<file path="src/rtl/fwd_hazard_ctrl_if.sv">
// ID-stage hazard bus between decode and the forwarding/hazard controller.
// Decode drives the instruction fields, the controller returns mux selects and stall.
interface fwd_hazard_ctrl_if #(
  parameter int REG_AW = 5
);
  logic              id_valid;
  logic [REG_AW-1:0] id_rs1;
  logic [REG_AW-1:0] id_rs2;
  logic              id_use_rs1;
  logic              id_use_rs2;
  logic [REG_AW-1:0] id_rd;
  logic              id_we;
  logic              id_is_load;
  logic              id_is_mac;
  logic              flush;
  logic [2:0]        fwd_sel_a;
  logic [2:0]        fwd_sel_b;
  logic              stall;
  logic              mac_done;

  modport master (
    output id_valid, id_rs1, id_rs2, id_use_rs1, id_use_rs2,
           id_rd, id_we, id_is_load, id_is_mac, flush,
    input  fwd_sel_a, fwd_sel_b, stall, mac_done
  );

  modport slave (
    input  id_valid, id_rs1, id_rs2, id_use_rs1, id_use_rs2,
           id_rd, id_we, id_is_load, id_is_mac, flush,
    output fwd_sel_a, fwd_sel_b, stall, mac_done
  );
endinterface

</file>
<file path="src/rtl/fwd_hazard_ctrl.sv">
// Forwarding and hazard controller for the 5-stage pipeline with a multi-cycle MAC.
// Tracks EX/MEM/WB destination tags plus the in-flight MAC destination and turns
// them into operand forwarding selects and an ID-stage stall.
module fwd_hazard_ctrl #(
  parameter int REG_AW  = 5,
  parameter int MAC_LAT = 3
) (
  input logic             clk,
  input logic             rst_n,
  fwd_hazard_ctrl_if.slave bus
);

  localparam int CW = $clog2(MAC_LAT + 1);

  localparam logic [2:0] SEL_RF  = 3'b000;
  localparam logic [2:0] SEL_EX  = 3'b001;
  localparam logic [2:0] SEL_MEM = 3'b010;
  localparam logic [2:0] SEL_WB  = 3'b011;
  localparam logic [2:0] SEL_MAC = 3'b100;

  logic              ex_valid, mem_valid, wb_valid;
  logic [REG_AW-1:0] ex_rd, mem_rd, wb_rd;
  logic              ex_load, mem_load, wb_load;
  logic [CW-1:0]     mac_cnt;
  logic [REG_AW-1:0] mac_rd;

  logic [3:0] res_a;
  logic [3:0] res_b;
  logic       mac_busy;
  logic       struct_haz;
  logic       waw_haz;
  logic       stall_int;
  logic       issue;

  // Resolve one source operand to {stall_cause, select}; youngest producer wins.
  // A stall cause leaves the select at regfile since EX discards it anyway.
  function automatic logic [3:0] resolve_src(input logic use_src,
                                             input logic [REG_AW-1:0] src);
    logic [3:0] r;
    r = {1'b0, SEL_RF};
    if (use_src && (src != '0)) begin
      if ((mac_cnt != '0) && (mac_rd == src)) begin
        r = (mac_cnt == CW'(1)) ? {1'b0, SEL_MAC} : {1'b1, SEL_RF};
      end else if (ex_valid && (ex_rd == src)) begin
        r = ex_load ? {1'b1, SEL_RF} : {1'b0, SEL_EX};
      end else if (mem_valid && (mem_rd == src)) begin
        r = {1'b0, SEL_MEM};
      end else if (wb_valid && (wb_rd == src)) begin
        r = {1'b0, SEL_WB};
      end
    end
    return r;
  endfunction

  // Combine operand, structural and WAW hazards into the ID stall and issue strobe.
  always_comb begin
    res_a      = resolve_src(bus.id_use_rs1, bus.id_rs1);
    res_b      = resolve_src(bus.id_use_rs2, bus.id_rs2);
    mac_busy   = (mac_cnt > CW'(1));
    struct_haz = bus.id_is_mac & mac_busy;
    waw_haz    = (bus.id_we | bus.id_is_mac) & (bus.id_rd == mac_rd) &
                 (bus.id_rd != '0) & mac_busy;
    stall_int  = bus.id_valid & ~bus.flush &
                 (res_a[3] | res_b[3] | struct_haz | waw_haz);
    issue      = bus.id_valid & ~stall_int & ~bus.flush;
  end

  assign bus.fwd_sel_a = res_a[2:0];
  assign bus.fwd_sel_b = res_b[2:0];
  assign bus.stall     = stall_int;
  assign bus.mac_done  = (mac_cnt == CW'(1));

  // Advance the tag pipeline and the MAC countdown; stalled or flushed slots become bubbles.
  always_ff @(posedge clk) begin
    if (!rst_n) begin
      ex_valid  <= 1'b0;
      ex_rd     <= '0;
      ex_load   <= 1'b0;
      mem_valid <= 1'b0;
      mem_rd    <= '0;
      mem_load  <= 1'b0;
      wb_valid  <= 1'b0;
      wb_rd     <= '0;
      wb_load   <= 1'b0;
      mac_cnt   <= '0;
      mac_rd    <= '0;
    end else begin
      wb_valid  <= mem_valid;
      wb_rd     <= mem_rd;
      wb_load   <= mem_load;
      mem_valid <= ex_valid;
      mem_rd    <= ex_rd;
      mem_load  <= ex_load;
      ex_valid  <= issue & bus.id_we & ~bus.id_is_mac;
      ex_rd     <= bus.id_rd;
      ex_load   <= bus.id_is_load;
      if (issue && bus.id_is_mac) begin
        mac_cnt <= CW'(MAC_LAT);
        mac_rd  <= bus.id_rd;
      end else if (mac_cnt != '0) begin
        mac_cnt <= mac_cnt - CW'(1);
      end
    end
  end

endmodule
</file>
<file path="src/flat_wrapper.sv">
// flat-port wrapper written by rule: the top's interface ports become plain ports
module fwd_hazard_ctrl_flat 
#(
  parameter int REG_AW  = 5,
  parameter int MAC_LAT = 3
)
  (clk, rst_n, bus_id_valid, bus_id_rs1, bus_id_rs2, bus_id_use_rs1, bus_id_use_rs2, bus_id_rd, bus_id_we, bus_id_is_load, bus_id_is_mac, bus_flush, bus_fwd_sel_a, bus_fwd_sel_b, bus_stall, bus_mac_done);
  fwd_hazard_ctrl_if #(.REG_AW(REG_AW)) bus_i ();
  input logic clk;
  input logic rst_n;
  input wire logic [$bits(bus_i.id_valid)-1:0] bus_id_valid;
  input wire logic [$bits(bus_i.id_rs1)-1:0] bus_id_rs1;
  input wire logic [$bits(bus_i.id_rs2)-1:0] bus_id_rs2;
  input wire logic [$bits(bus_i.id_use_rs1)-1:0] bus_id_use_rs1;
  input wire logic [$bits(bus_i.id_use_rs2)-1:0] bus_id_use_rs2;
  input wire logic [$bits(bus_i.id_rd)-1:0] bus_id_rd;
  input wire logic [$bits(bus_i.id_we)-1:0] bus_id_we;
  input wire logic [$bits(bus_i.id_is_load)-1:0] bus_id_is_load;
  input wire logic [$bits(bus_i.id_is_mac)-1:0] bus_id_is_mac;
  input wire logic [$bits(bus_i.flush)-1:0] bus_flush;
  output wire logic [$bits(bus_i.fwd_sel_a)-1:0] bus_fwd_sel_a;
  output wire logic [$bits(bus_i.fwd_sel_b)-1:0] bus_fwd_sel_b;
  output wire logic [$bits(bus_i.stall)-1:0] bus_stall;
  output wire logic [$bits(bus_i.mac_done)-1:0] bus_mac_done;
  assign bus_i.id_valid = bus_id_valid;
  assign bus_i.id_rs1 = bus_id_rs1;
  assign bus_i.id_rs2 = bus_id_rs2;
  assign bus_i.id_use_rs1 = bus_id_use_rs1;
  assign bus_i.id_use_rs2 = bus_id_use_rs2;
  assign bus_i.id_rd = bus_id_rd;
  assign bus_i.id_we = bus_id_we;
  assign bus_i.id_is_load = bus_id_is_load;
  assign bus_i.id_is_mac = bus_id_is_mac;
  assign bus_i.flush = bus_flush;
  assign bus_fwd_sel_a = bus_i.fwd_sel_a;
  assign bus_fwd_sel_b = bus_i.fwd_sel_b;
  assign bus_stall = bus_i.stall;
  assign bus_mac_done = bus_i.mac_done;
  fwd_hazard_ctrl #(.REG_AW(REG_AW), .MAC_LAT(MAC_LAT)) u_core (.clk(clk), .rst_n(rst_n), .bus(bus_i));
endmodule
</file>
<file path="config.mk">
export PLATFORM = asap7
export DESIGN_NAME = fwd_hazard_ctrl_flat
export DESIGN_NICKNAME = d
export VERILOG_FILES = /design/src/rtl/fwd_hazard_ctrl_if.sv /design/src/rtl/fwd_hazard_ctrl.sv /design/src/flat_wrapper.sv
export SDC_FILE = /design/constraint.sdc
export NUM_CORES = 1
export LEC_CHECK = 0
export BUFFER_PORTS_ARGS = -buffer_cell BUFx4_ASAP7_75t_R
export CORE_MARGIN = 0.5
export CORE_UTILIZATION = 57
export CORNER = BC
export CTS_CLUSTER_DIAMETER = 40
export DETAILED_ROUTE_END_ITERATION = 10
export PLACE_DENSITY = 0.85
export SETUP_SLACK_MARGIN = 2.0
export SLEW_MARGIN = 0
export SYNTH_ARGS = -nofsm -noshare
export SYNTH_HDL_FRONTEND = slang
export SYNTH_SLANG_ARGS = --single-unit
</file>
<file path="constraint.sdc">
# times in ps, capacitances in fF
create_clock -name clk -period 255 [get_ports clk]
set_input_delay 38.25 -clock clk [delete_from_list [all_inputs] [get_ports clk]]
set_output_delay 38.25 -clock clk [all_outputs]
set_load 0.5 [all_outputs]
</file>
Word-level counts from Yosys, hierarchy flattened
Index checks and enable logic that the tools add are counted.
{"block": "word_totals", "reg_bits": 26, "input_bits": 24, "output_inout_bits": 8}
{"block": "classes", "n_addsub": 1, "n_lt_le_gt_ge": 1, "n_eq_ne": 10, "mux": 14, "bitwise": 17, "n_reduce_logical": 16}
{"cell": "$eq A5 B5 Y1", "n": 9}
{"cell": "$mux W4", "n": 10}
{"cell": "$reduce_bool A5 Y1", "n": 3}
{"cell": "$logic_and A1 B1 Y1", "n": 11}
{"cell": "$and A1 B1 Y1", "n": 10}
{"cell": "$mux W2", "n": 4}
{"cell": "$or A1 B1 Y1", "n": 4}
{"cell": "$reduce_bool A2 Y1", "n": 2}
{"cell": "$not A1 Y1", "n": 3}
{"cell": "$eq A2 B1 Y1 const B", "n": 1}
{"cell": "$gt A2 B1 Y1 const B", "n": 1}
{"cell": "$sub A2 B1 Y2 const B", "n": 1}

Depth between registers and ports, before layout
Gate-level depths: netlist (run 1).
{"block": "depth", "ltp_word": 16, "ltp_mapped": 8, "mapped_depth_nobuf": 6}

Worst setup path before layout (run 1)
No wires, ideal clock.
{"block": "synth_path", "path_type": "input -> output", "from": "input port bus_id_rs1[3]", "to": "output port bus_stall", "arrival_ps": 183.2, "required_ps": 216.8, "path_slack_ps": 33.6, "stages": 8, "path_cell_list": "BUFx4f XOR2x2 AND5x2 AOI22x1 OA33x2 BUFx6f NAND2x1 AND2x2"}
{"block": "synth_between", "elab_chain_len": 9, "elab_cells_between_ends": 13, "classes_between": "2 x eq/ne; 3 x mux; 4 x bitwise; 4 x reduce/logical"}
{"item": "from (decl)", "line": "flat_wrapper.sv:12", "source": "input wire logic [$bits(bus_i.id_rs1)-1:0] bus_id_rs1;"}
{"item": "$eq A5 B5 Y1", "line": "fwd_hazard_ctrl.sv:44", "source": "end else if (ex_valid && (ex_rd == src)) begin"}
{"item": "$logic_and A1 B1 Y1", "line": "fwd_hazard_ctrl.sv:44"}
{"item": "$mux W4", "line": "fwd_hazard_ctrl.sv:44"}
{"item": "$mux W4", "line": "fwd_hazard_ctrl.sv:42", "source": "if ((mac_cnt != '0) && (mac_rd == src)) begin"}
{"item": "$mux W4 (*)", "line": "fwd_hazard_ctrl.sv:41", "source": "if (use_src && (src != '0)) begin"}
{"item": "$or A1 B1 Y1 (*) (3 in a row)", "line": "fwd_hazard_ctrl.sv:64", "source": "(res_a[3] | res_b[3] | struct_haz | waw_haz);"}
{"item": "$and A1 B1 Y1 (*)", "line": "fwd_hazard_ctrl.sv:63", "source": "stall_int = bus.id_valid & ~bus.flush &"}
{"item": "to (decl)", "line": "flat_wrapper.sv:23", "source": "output wire logic [$bits(bus_i.stall)-1:0] bus_stall;"}
Mark *: on every way between the ends. The rest lies on a longest branch, timed or not.

Worst setup path after layout (run 1)
{"block": "layout_path", "from": "register u_core.mac_rd[4]", "to": "output port bus_stall"}
{"block": "layout_between", "elab_chain_len": 8, "elab_cells_between_ends": 16, "classes_between": "3 x eq/ne; 4 x mux; 7 x bitwise; 2 x reduce/logical"}
{"item": "from (decl)", "line": "fwd_hazard_ctrl.sv:25", "source": "logic [REG_AW-1:0] mac_rd;"}
{"item": "from (signal assigned)", "line": "fwd_hazard_ctrl.sv:99", "source": "mac_rd <= bus.id_rd;"}
{"item": "$eq A5 B5 Y1", "line": "fwd_hazard_ctrl.sv:42"}
{"item": "$logic_and A1 B1 Y1", "line": "fwd_hazard_ctrl.sv:42"}
{"item": "$mux W4", "line": "fwd_hazard_ctrl.sv:42"}
{"item": "$mux W4", "line": "fwd_hazard_ctrl.sv:41"}
{"item": "$or A1 B1 Y1 (2 in a row)", "line": "fwd_hazard_ctrl.sv:64"}
{"item": "$or A1 B1 Y1 (*)", "line": "fwd_hazard_ctrl.sv:64"}
{"item": "$and A1 B1 Y1 (*)", "line": "fwd_hazard_ctrl.sv:63"}
Marked as above.

==> results.sh, run 1 <==
export IMPL_status="finished, violations left"
export IMPL_failed_checks="negative setup slack"
export IMPL_power_total_uw=326
export IMPL_yosys_warnings=1
export IMPL_irDropWorstVdd_uv=2850
export IMPL_syn_to_final_growth_pct=23.2
export IMPL_synthSimpleGateAreaFrac_pct=30.2
export IMPL_cts_sinks=26
export IMPL_vias=1935
export IMPL_synth_comb_area_leader="simple AND/OR/NAND/NOR gates"
export IMPL_synth_nets=215
export IMPL_cts_tree="built"
export IMPL_synthesis_area_um2=26.5
export IMPL_arrival_ps=227
export IMPL_ys_types=38
export IMPL_wirelength_m2_um=192
export IMPL_drc=0
export IMPL_pin_count=32
export IMPL_grt_pass1_wl_um=825
export IMPL_fin_crit_sh_pct=104
export IMPL_hold_path_class="in -> reg"
export IMPL_power_leakage_uw=0.0230
export IMPL_regToRegSetupSlack_ps=37
export IMPL_slew_violations=0
export IMPL_crit_chain="XOR2x2 > AND5x2 > AOI22x1 > OR2x2 > NAND2x1 > AND2x2 > BUFx6f"
export IMPL_final_core_util_pct=71.6
export IMPL_nets=262
export IMPL_port_buffers=31
export IMPL_setup_viol=3
export IMPL_path_max_fanout=5
export IMPL_synth_area_per_cell_um2=0.139
export IMPL_worstPathRequired_ps=217
export IMPL_fin_crit_ps=265
export IMPL_grt_usage_pct=11.0
export IMPL_crit_buf_inv=1
export IMPL_cts_buffers_inserted=3
export IMPL_synth_compound_area_share_pct=16.1
export IMPL_finalHoldViolations=0
export IMPL_clockPowerShare_pct=20.9
export IMPL_combPwrFrac_pct=27.8
export IMPL_power_switching_share_pct=29.0
export IMPL_routed_via_density=6.74
export IMPL_end_kind="output pin"
export IMPL_first_iter_violations=43
export IMPL_powerDensity_mw_per_mm2=9970
export IMPL_startpoint_type="register"
export IMPL_clk_latency_ps=38
export IMPL_clockBufferDepth=2
export IMPL_coreArea_um2=45.6
export IMPL_clkSlewWorstSetupHoldPaths_ps=33
export IMPL_rsz0062_at_grt="yes"
export IMPL_drtAntennaViolNets=0
export IMPL_setup_slack_ps=-9.77
export IMPL_die_area_um2=61.1
export IMPL_worst_pin_slew_ps=55.7
export IMPL_wl_um=510
export IMPL_yosys_register_bits=26
export IMPL_ys_flop_type="DFFHQNx1"
export IMPL_highest_layer="M5"
export IMPL_dr_pass1_iters=4
export IMPL_ys_async_sr_fraction_pct=0
export IMPL_die_h_um=7.82
export IMPL_layout_common_cells="27 x BUFx4, 24 x BUFx3, 23 x NOR2x1"
export IMPL_cpMaxStageDelayCell="DFFHQNx2"
export IMPL_die_w_um=7.82
export IMPL_clock_fmax_mhz=3780
export IMPL_p_switching_uw=94.4
export IMPL_final_setup_skew_ps=2.97
export IMPL_gr_total_overflow=0
export IMPL_holdWs_ps=13.6
export IMPL_cpPeakStageDelay_ps=57
export IMPL_place_gp_congestion=0.517
export IMPL_htree_levels=1
export IMPL_dr_wl_m4_um=54
export IMPL_wl_per_cell_um=1.78
export IMPL_crit_type="reg -> out"
export IMPL_grt_pass1_vias=1888
export IMPL_diodes=0
export IMPL_cap_viol_max_count=0
export IMPL_place_hpwl_um=378
export IMPL_synth_fa_ha_area_share_pct=0
export IMPL_post_place_ws_ps=16.6
export IMPL_final_common_cell="BUFx4"
export IMPL_fin_cells=287
export IMPL_maxSlewHeadroom_pct=82.6
export IMPL_ys_seq_area_share_pct=28.6
export IMPL_start_util_pct=58.1
export IMPL_rows=25
export IMPL_drive_gt1_share_pct=55.7
export IMPL_grt_max_degree=16
export IMPL_synth_cells=191
export IMPL_cts_root_buf="BUFx2"
export IMPL_dp_cells=260
export IMPL_dr_wl_m3_um=250
export IMPL_cp_top_family="simple AND/OR/NAND/NOR gates"
export IMPL_synth_xor_area_share_pct=17.8
export IMPL_power_share_sequential_pct=51.3
export IMPL_hold_buffers=0
export IMPL_p_int_uw=231
==> worst reg2reg max path: cells and delay by family, from the launching register on <==
| family | cells | stage delay [ps] |
|---|---|---|
| buffers and inverters | 1 | 20 |
| and+or+nand+nor | 3 | 59 |
| DFF | 1 | 60 |
| xor gates and xnor gates | 1 | 24 |
| AOI/OAI and AO/OA | 2 | 49 |
==> synthesized netlist by cell type (all sizes together), types with 2 or more instances <==
| master | number | share of area, % |
|---|---|---|
| NAND2 | 8 | 2.9 |
| INV | 9 | 1.5 |
| OR3 | 4 | 1.3 |
| AND4 | 2 | 0.88 |
| AO222 | 2 | 1.3 |
| XNOR2 | 11 | 6.7 |
| OA211 | 2 | 0.88 |
| XOR2 | 18 | 11 |
| AND3 | 11 | 3.6 |
| OR2 | 5 | 1.7 |
| DFFHQN | 26 | 29 |
| AO22 | 2 | 0.99 |
| AND2 | 14 | 4.8 |
| AO221 | 2 | 1.1 |
| AND5 | 6 | 4.0 |
| AOI22 | 4 | 2.2 |
| AOI21 | 3 | 1.3 |
| OR4 | 5 | 1.9 |
| AO21 | 8 | 2.9 |
| OA22 | 2 | 1.1 |
| NOR2 | 23 | 7.6 |
| BUF | 14 | 5.8 |
| OA222 | 2 | 1.3 |
| OR5 | 2 | 0.88 |
==> logic make-up after synthesis <==
kind of cell	Yosys count
and+or+nand+nor	81
AOI/OAI and AO/OA	32
xor gates and xnor gates	29
DFF	26
buffers and inverters	23
==> sequential cells by signal, summed over array words and instances (netlist names) <==
| name | count |
|---|---|
| u_core.ex_load | 1 |
| u_core.ex_rd | 5 |
| u_core.ex_valid | 1 |
| u_core.mac_cnt | 2 |
| u_core.mac_rd | 5 |
| u_core.mem_rd | 5 |
| u_core.mem_valid | 1 |
| u_core.wb_rd | 5 |
| u_core.wb_valid | 1 |
==> final timing paths <==
kind,from,end,cells past startpoint
setup / recovery,u_core.mac_rd[4],bus_stall,7
hold / removal,bus_id_we,u_core.ex_valid,2
setup reg to reg,u_core.mac_rd[0],u_core.mac_rd[2],7
hold reg to reg,u_core.mem_valid,u_core.wb_valid,1
==> per-stage QoR <==
step | area, µm² | setup TNS, ps
2_1_floorplan | 26.5 | 0
3_3_place_gp | 29.7 | 0
3_5_place_dp | 29.7 | 0
4_1_cts | 32.4 | -18.2
5_1_grt | 32.6 | -40.6
6_report | 32.6 | -19.5
==> metal layers <==
layer  vias up  global-route usage, %
M1         751                      -
M2        1023                   25.1
M3         140                   22.9
M4          21                   1.90
M5           0                   2.80
M6           0                      0
M7           -                      0
==> power by group through the flow <==
stage | clock network, µW | registers, µW | logic [µW]
floorplan | 0 | 170 | 67.0
global placement | 0 | 173 | 79.1
detailed placement | 0 | 173 | 79.4
CTS | 67.6 | 167 | 89.0
global route | 72.5 | 168 | 93.1
finish | 68.0 | 167 | 90.5
==> final cells by class <==
| cell class | count | area (µm²) |
|---|---|---|
| Timing Repair Buffer | 56 | 5.50 |
| Fill cell | 213 | 12.9 |
| Multi-Input combinational cell | 142 | 17.3 |
| Clock buffer | 3 | 0.219 |
| Tap cell | 50 | 1.46 |
| Sequential cell | 26 | 7.68 |
| Inverter | 9 | 0.394 |
| Clock inverter | 1 | 0.0729 |
==> what timing repair did <==
action	4_1_cts	5_1_grt
gates resized for setup	12	2
setup buffers	22	1
setup endpoints to repair	4	5
pin swaps	25	16
(Power assumes the default switching activity.)
==> run 2: changes to the inputs <==
Settings changed: CORE_UTILIZATION 57 to 35, PLACE_DENSITY 0.85 to 0.59.
==> run 2 against run 1 <==
Compared with the run above: the flow still finishes with violations (negative setup slack); sequential power hardly changed; non-clock buffer count shrank 5; register-to-register slack got worse by 2 ps; sequential cell count unchanged.
==> results.sh, run 2 (synthesis gave the netlist of run 1 again) <==
export IMPL_irDropWorstVdd_uv=2950
export IMPL_drive_gt1_share_pct=54.3
export IMPL_clock_fmax_mhz=3710
export IMPL_failed_checks="negative setup slack"
export IMPL_hold_buffers=0
export IMPL_crit_path_end="bus_stall"
export IMPL_status="finished, violations left"
export IMPL_grt_max_degree=15
export IMPL_drtAntennaViolNets=0
export IMPL_die_area_um2=94.1
export IMPL_arrival_ps=231
export IMPL_first_iter_violations=15
export IMPL_cts_buffers_inserted=3
export IMPL_crit_type="reg -> out"
export IMPL_place_hpwl_um=415
export IMPL_path_max_fanout=7
export IMPL_r2r_end="u_core.mac_rd[1]"
export IMPL_diodes=0
export IMPL_setup_slack_ps=-14.7
export IMPL_ff_latch_area_um2=7.67
export IMPL_fin_crit_sh_pct=106
export IMPL_fin_crit_ps=270
export IMPL_coreArea_um2=74.6
export IMPL_reg2reg_depth=7
export IMPL_maxSlewHeadroom_pct=79.0
export IMPL_power_leakage_uw=0.0226
export IMPL_grt_pass1_vias=1769
export IMPL_regToRegSetupSlack_ps=35
export IMPL_cap_viol_max_count=0
export IMPL_wl_um=533
export IMPL_end_kind="output pin"
export IMPL_dp_cells=275
export IMPL_die_h_um=9.70
export IMPL_htree_levels=1
export IMPL_grt_usage_pct=7.09
export IMPL_clkSlewWorstSetupHoldPaths_ps=31
export IMPL_startpoint="u_core.mac_rd[3]"
export IMPL_r2r_start="u_core.mac_rd[3]"
export IMPL_wl_per_cell_um=1.80
export IMPL_fin_cells=296
export IMPL_fillCellCount=368
export IMPL_syn_to_final_growth_pct=23.2
export IMPL_nets=257
export IMPL_power_total_uw=326
export IMPL_final_common_cell="BUFx4"
export IMPL_pin_count=32
export IMPL_start_util_pct=35.5
export IMPL_cts_sinks=26
export IMPL_rsz0062_at_grt="yes"
export IMPL_layout_common_cells="27 x BUFx4, 23 x NOR2x1, 20 x DFFHQNx1"
export IMPL_hold_path_class="in -> reg"
export IMPL_powerDensity_mw_per_mm2=9970
export IMPL_gr_total_overflow=0
export IMPL_worst_pin_slew_ps=67.0
export IMPL_finalHoldViolations=0
export IMPL_cts_root_buf="BUFx2"
export IMPL_final_setup_skew_ps=3.03
export IMPL_drc=0
export IMPL_rows=32
export IMPL_port_buffers=31
export IMPL_grt_pass1_wl_um=845
export IMPL_routed_via_density=6.42
export IMPL_clk_latency_ps=37
export IMPL_worstPathRequired_ps=217
export IMPL_multi_input_area_um2=17.3
export IMPL_slew_violations=0
export IMPL_setup_viol=2
export IMPL_startpoint_type="register"
export IMPL_vias=1901
export IMPL_die_w_um=9.70
export IMPL_dr_pass1_iters=2
export IMPL_place_gp_congestion=0.540
export IMPL_clockBufferDepth=2
export IMPL_cts_tree="built"
## run 2: cell count changes in the layout (fill, tap and decap cells not counted), sizes merged
cell and change:
BUF -4, INV -1
## run 2: layer usage
| metal | vias to the layer above | GRT usage, % | routed length (µm) |
|---|---|---|---|
| M4 | 14 | 1.44 | 35 |
| M5 | 0 | 1.89 | 10 |
| M7 | - | 0 | 0 |
| M1 | 742 | - | - |
| M3 | 84 | 13.5 | 256 |
| M6 | 0 | 0 | 0 |
| M2 | 1061 | 17.7 | 231 |
## run 2: area by class of cell
type / count / area share, %
Clock buffer: 4 / 1.03
Inverter: 9 / 1.21
Multi-Input combinational cell: 142 / 53.1
Sequential cell: 26 / 23.5
Tap cell: 64 / 5.72
Timing Repair Buffer: 51 / 15.5
## run 2: power breakdown
part	total, µW	internal [µW]	switching [µW]
Combinational	87.9	51.5	36.4
Clock	71.0	25.6	45.4
Sequential	167	159	7.98
## run 2: timing repair
action                     4_1_cts  5_1_grt
setup endpoints to repair        4        4
pin swaps                       14        9
gates resized for setup         12        2
hold endpoints to repair         0        0
setup buffers                   12        5
cloned                           0        0
## run 2: how the worst min path moves through the flow
| stage | from | end | slack [ps] | cells past startpoint |
|---|---|---|---|---|
| after floorplan | u_core.mem_rd[0] | u_core.wb_rd[0] | 38 | 1 |
| after global placement | u_core.mem_rd[0] | u_core.wb_rd[0] | 40 | 1 |
| after detailed placement | u_core.mem_rd[0] | u_core.wb_rd[0] | 40 | 1 |
| after CTS | bus_id_we | u_core.ex_valid | 14 | 2 |
| after global routing | bus_id_we | u_core.ex_valid | 11 | 2 |
| final | bus_id_we | u_core.ex_valid | 15 | 2 |
## run 2: through the flow
stage | utilization, % | hold slack, ps | setup slack, ps | TNS [ps] | area [µm²]
finish | 43.7 | 15.0 | -14.7 | -19.1 | 32.6
global route | 43.7 | 11.4 | -23.2 | -45.3 | 32.6
CTS | 43.1 | 13.7 | -16.0 | -21.8 | 32.2
detailed placement | 40.5 | 40.1 | 15.6 | 0 | 30.2
global placement | 40.5 | 40.5 | 16.5 | 0 | 30.2
floorplan | - | 38.0 | 33.6 | 0 | 26.5
## run 2: critical path, stage by stage, from the launching register on
cell and delay [ps]:
DFFHQNx2 60, XOR2x1 24, AND5x2 26, AND2x4 16
OA33x2 30, NAND2x1 11, AND2x2 16, BUFx6f 11
==> run 3: changes to the inputs <==
Settings changed: SKIP_CTS_REPAIR_TIMING set to 1.
==> run 3 against run 2 <==
Compared with the run above: the run still ends with negative setup slack unresolved; fmax shrank 0.74%; worst setup slack lost 2.0 ps; power shrank 0.36%; cell area shrank 0.45%; sequential cell count is the same; critical path depth is the same; clock power shrank 0.8%; largest power group unchanged.
==> results.sh, run 3 (synthesis gave the netlist of run 1 again) <==
export IMPL_maxSlewHeadroom_pct=79.3
export IMPL_crit_type="reg -> out"
export IMPL_gr_total_overflow=0
export IMPL_cap_viol_max_count=0
export IMPL_cts_sinks=26
export IMPL_fin_crit_sh_pct=107
export IMPL_wl_um=530
export IMPL_end_kind="output pin"
export IMPL_power_leakage_uw=0.0225
export IMPL_routed_via_density=6.33
export IMPL_place_gp_congestion=0.540
export IMPL_dr_pass1_iters=3
export IMPL_nets=258
export IMPL_drtAntennaViolNets=0
export IMPL_place_hpwl_um=415
export IMPL_pin_count=32
export IMPL_grt_pass1_vias=1727
export IMPL_path_max_fanout=7
export IMPL_die_area_um2=94.1
export IMPL_worst_pin_slew_ps=66.1
export IMPL_ff_latch_area_um2=7.67
export IMPL_fin_area_um2=32.5
export IMPL_clk_latency_ps=36
export IMPL_fin_cells=297
export IMPL_start_util_pct=35.5
export IMPL_die_w_um=9.70
export IMPL_cts_root_buf="BUFx2"
export IMPL_htree_levels=1
export IMPL_startpoint_type="register"
export IMPL_rsz0062_at_grt="yes"
export IMPL_place_area_um2=30.2
export IMPL_rows=32
export IMPL_clockBufferDepth=2
export IMPL_fin_crit_ps=272
export IMPL_grt_pass1_wl_um=824
export IMPL_slew_violations=0
export IMPL_dp_cells=275
export IMPL_setup_viol=2
export IMPL_drive_gt1_share_pct=54.1
export IMPL_clock_fmax_mhz=3680
export IMPL_irDropWorstVdd_uv=2950
export IMPL_multi_input_area_um2=17.1
export IMPL_clkSlewWorstSetupHoldPaths_ps=31
export IMPL_cts_buffers_inserted=3
export IMPL_layout_common_cells="27 x BUFx4, 23 x NOR2x1, 21 x BUFx3"
export IMPL_syn_to_final_growth_pct=22.7
export IMPL_final_setup_skew_ps=2.89
export IMPL_powerDensity_mw_per_mm2=9980
export IMPL_final_common_cell="BUFx4"
export IMPL_fillCellCount=369
export IMPL_hold_path_class="in -> reg"
export IMPL_first_iter_violations=16
export IMPL_vias=1879
export IMPL_diodes=0
export IMPL_drc=0
export IMPL_worstPathRequired_ps=217
export IMPL_failed_checks="negative setup slack"
export IMPL_grt_usage_pct=6.91
export IMPL_coreArea_um2=74.6
export IMPL_status="finished, violations left"
export IMPL_die_h_um=9.70
export IMPL_port_buffers=31
export IMPL_cts_tree="built"
export IMPL_grt_max_degree=15
export IMPL_setup_slack_ps=-16.7
export IMPL_wl_per_cell_um=1.78
export IMPL_arrival_ps=233
export IMPL_finalHoldViolations=0
==> run 3: changes by cell type in the layout (fill, tap and decap cells not counted) <==
cell | before | now
AND5x1 | 2 | 3
AND5x2 | 4 | 3
BUFx3 | 19 | 21
BUFx4f | 3 | 4
BUFx5 | 1 | 0
BUFx6f | 2 | 1
==> run 3: layout make-up <==
type | count | area share (%)
sequential | 26 | 23.6
timing repair buffer | 52 | 15.7
inverter | 9 | 1.21
multi-input combinational | 142 | 52.8
clock buffer | 4 | 1.03
tap | 64 | 5.74
==> run 3: path summary, 6_finish.rpt <==
check / slack, ps / depth (start not counted) / to / start
worst max-delay path: -17 / 7 / bus_stall / u_core.mac_rd[3]
worst min-delay path: 15 / 2 / u_core.ex_valid / bus_id_we
worst max register to register: 33 / 7 / u_core.mac_rd[1] / u_core.mac_rd[3]
worst min register to register: 41 / 1 / u_core.wb_valid / u_core.mem_valid
==> run 3: per-layer routing <==
layer	global-route usage [%]	up-vias	wire length, µm	part of all wire, %
M2	17.5	1024	223	42
M3	12.9	96	256	48
M7	0	-	0	0
M6	0	0	0	0
M5	1.89	0	10	1.9
M4	1.44	14	40	7.5
M1	-	745	-	-
==> run 3: through the flow <==
stage / total power [µW] / setup WS (ps) / util, % / TNS (ps) / hold WS (ps)
2_1_floorplan: 237 / 33.6 / - / 0 / 38.0
3_3_place_gp: 254 / 16.5 / 40.5 / 0 / 40.5
3_5_place_dp: 254 / 15.6 / 40.5 / 0 / 40.1
4_1_cts: 321 / -29.7 / 41.0 / -55.8 / 13.7
5_1_grt: 335 / -24.0 / 43.5 / -47.6 / 11.7
6_report: 324 / -16.7 / 43.5 / -22.0 / 15.1
==> run 3: worst max-delay path, cell delays in order (launching register included) <==
cell      delay (ps)
DFFHQNx2          60
XOR2x1            25
AND5x2            27
AND2x4            16
OA33x2            30
NAND2x1           10
AND2x2            16
BUFx6f            11
==> run 3: where the power goes <==
| group | total, µW | internal (µW) | leakage, µW | switching (µW) |
|---|---|---|---|---|
| logic | 87.1 | 51.4 | 0.0178 | 35.7 |
| registers | 167 | 159 | 0.00450 | 8.20 |
| clock network | 70.4 | 25.6 | 0.000217 | 44.9 |
| total | 324 | 236 | 0.0225 | 88.8 |
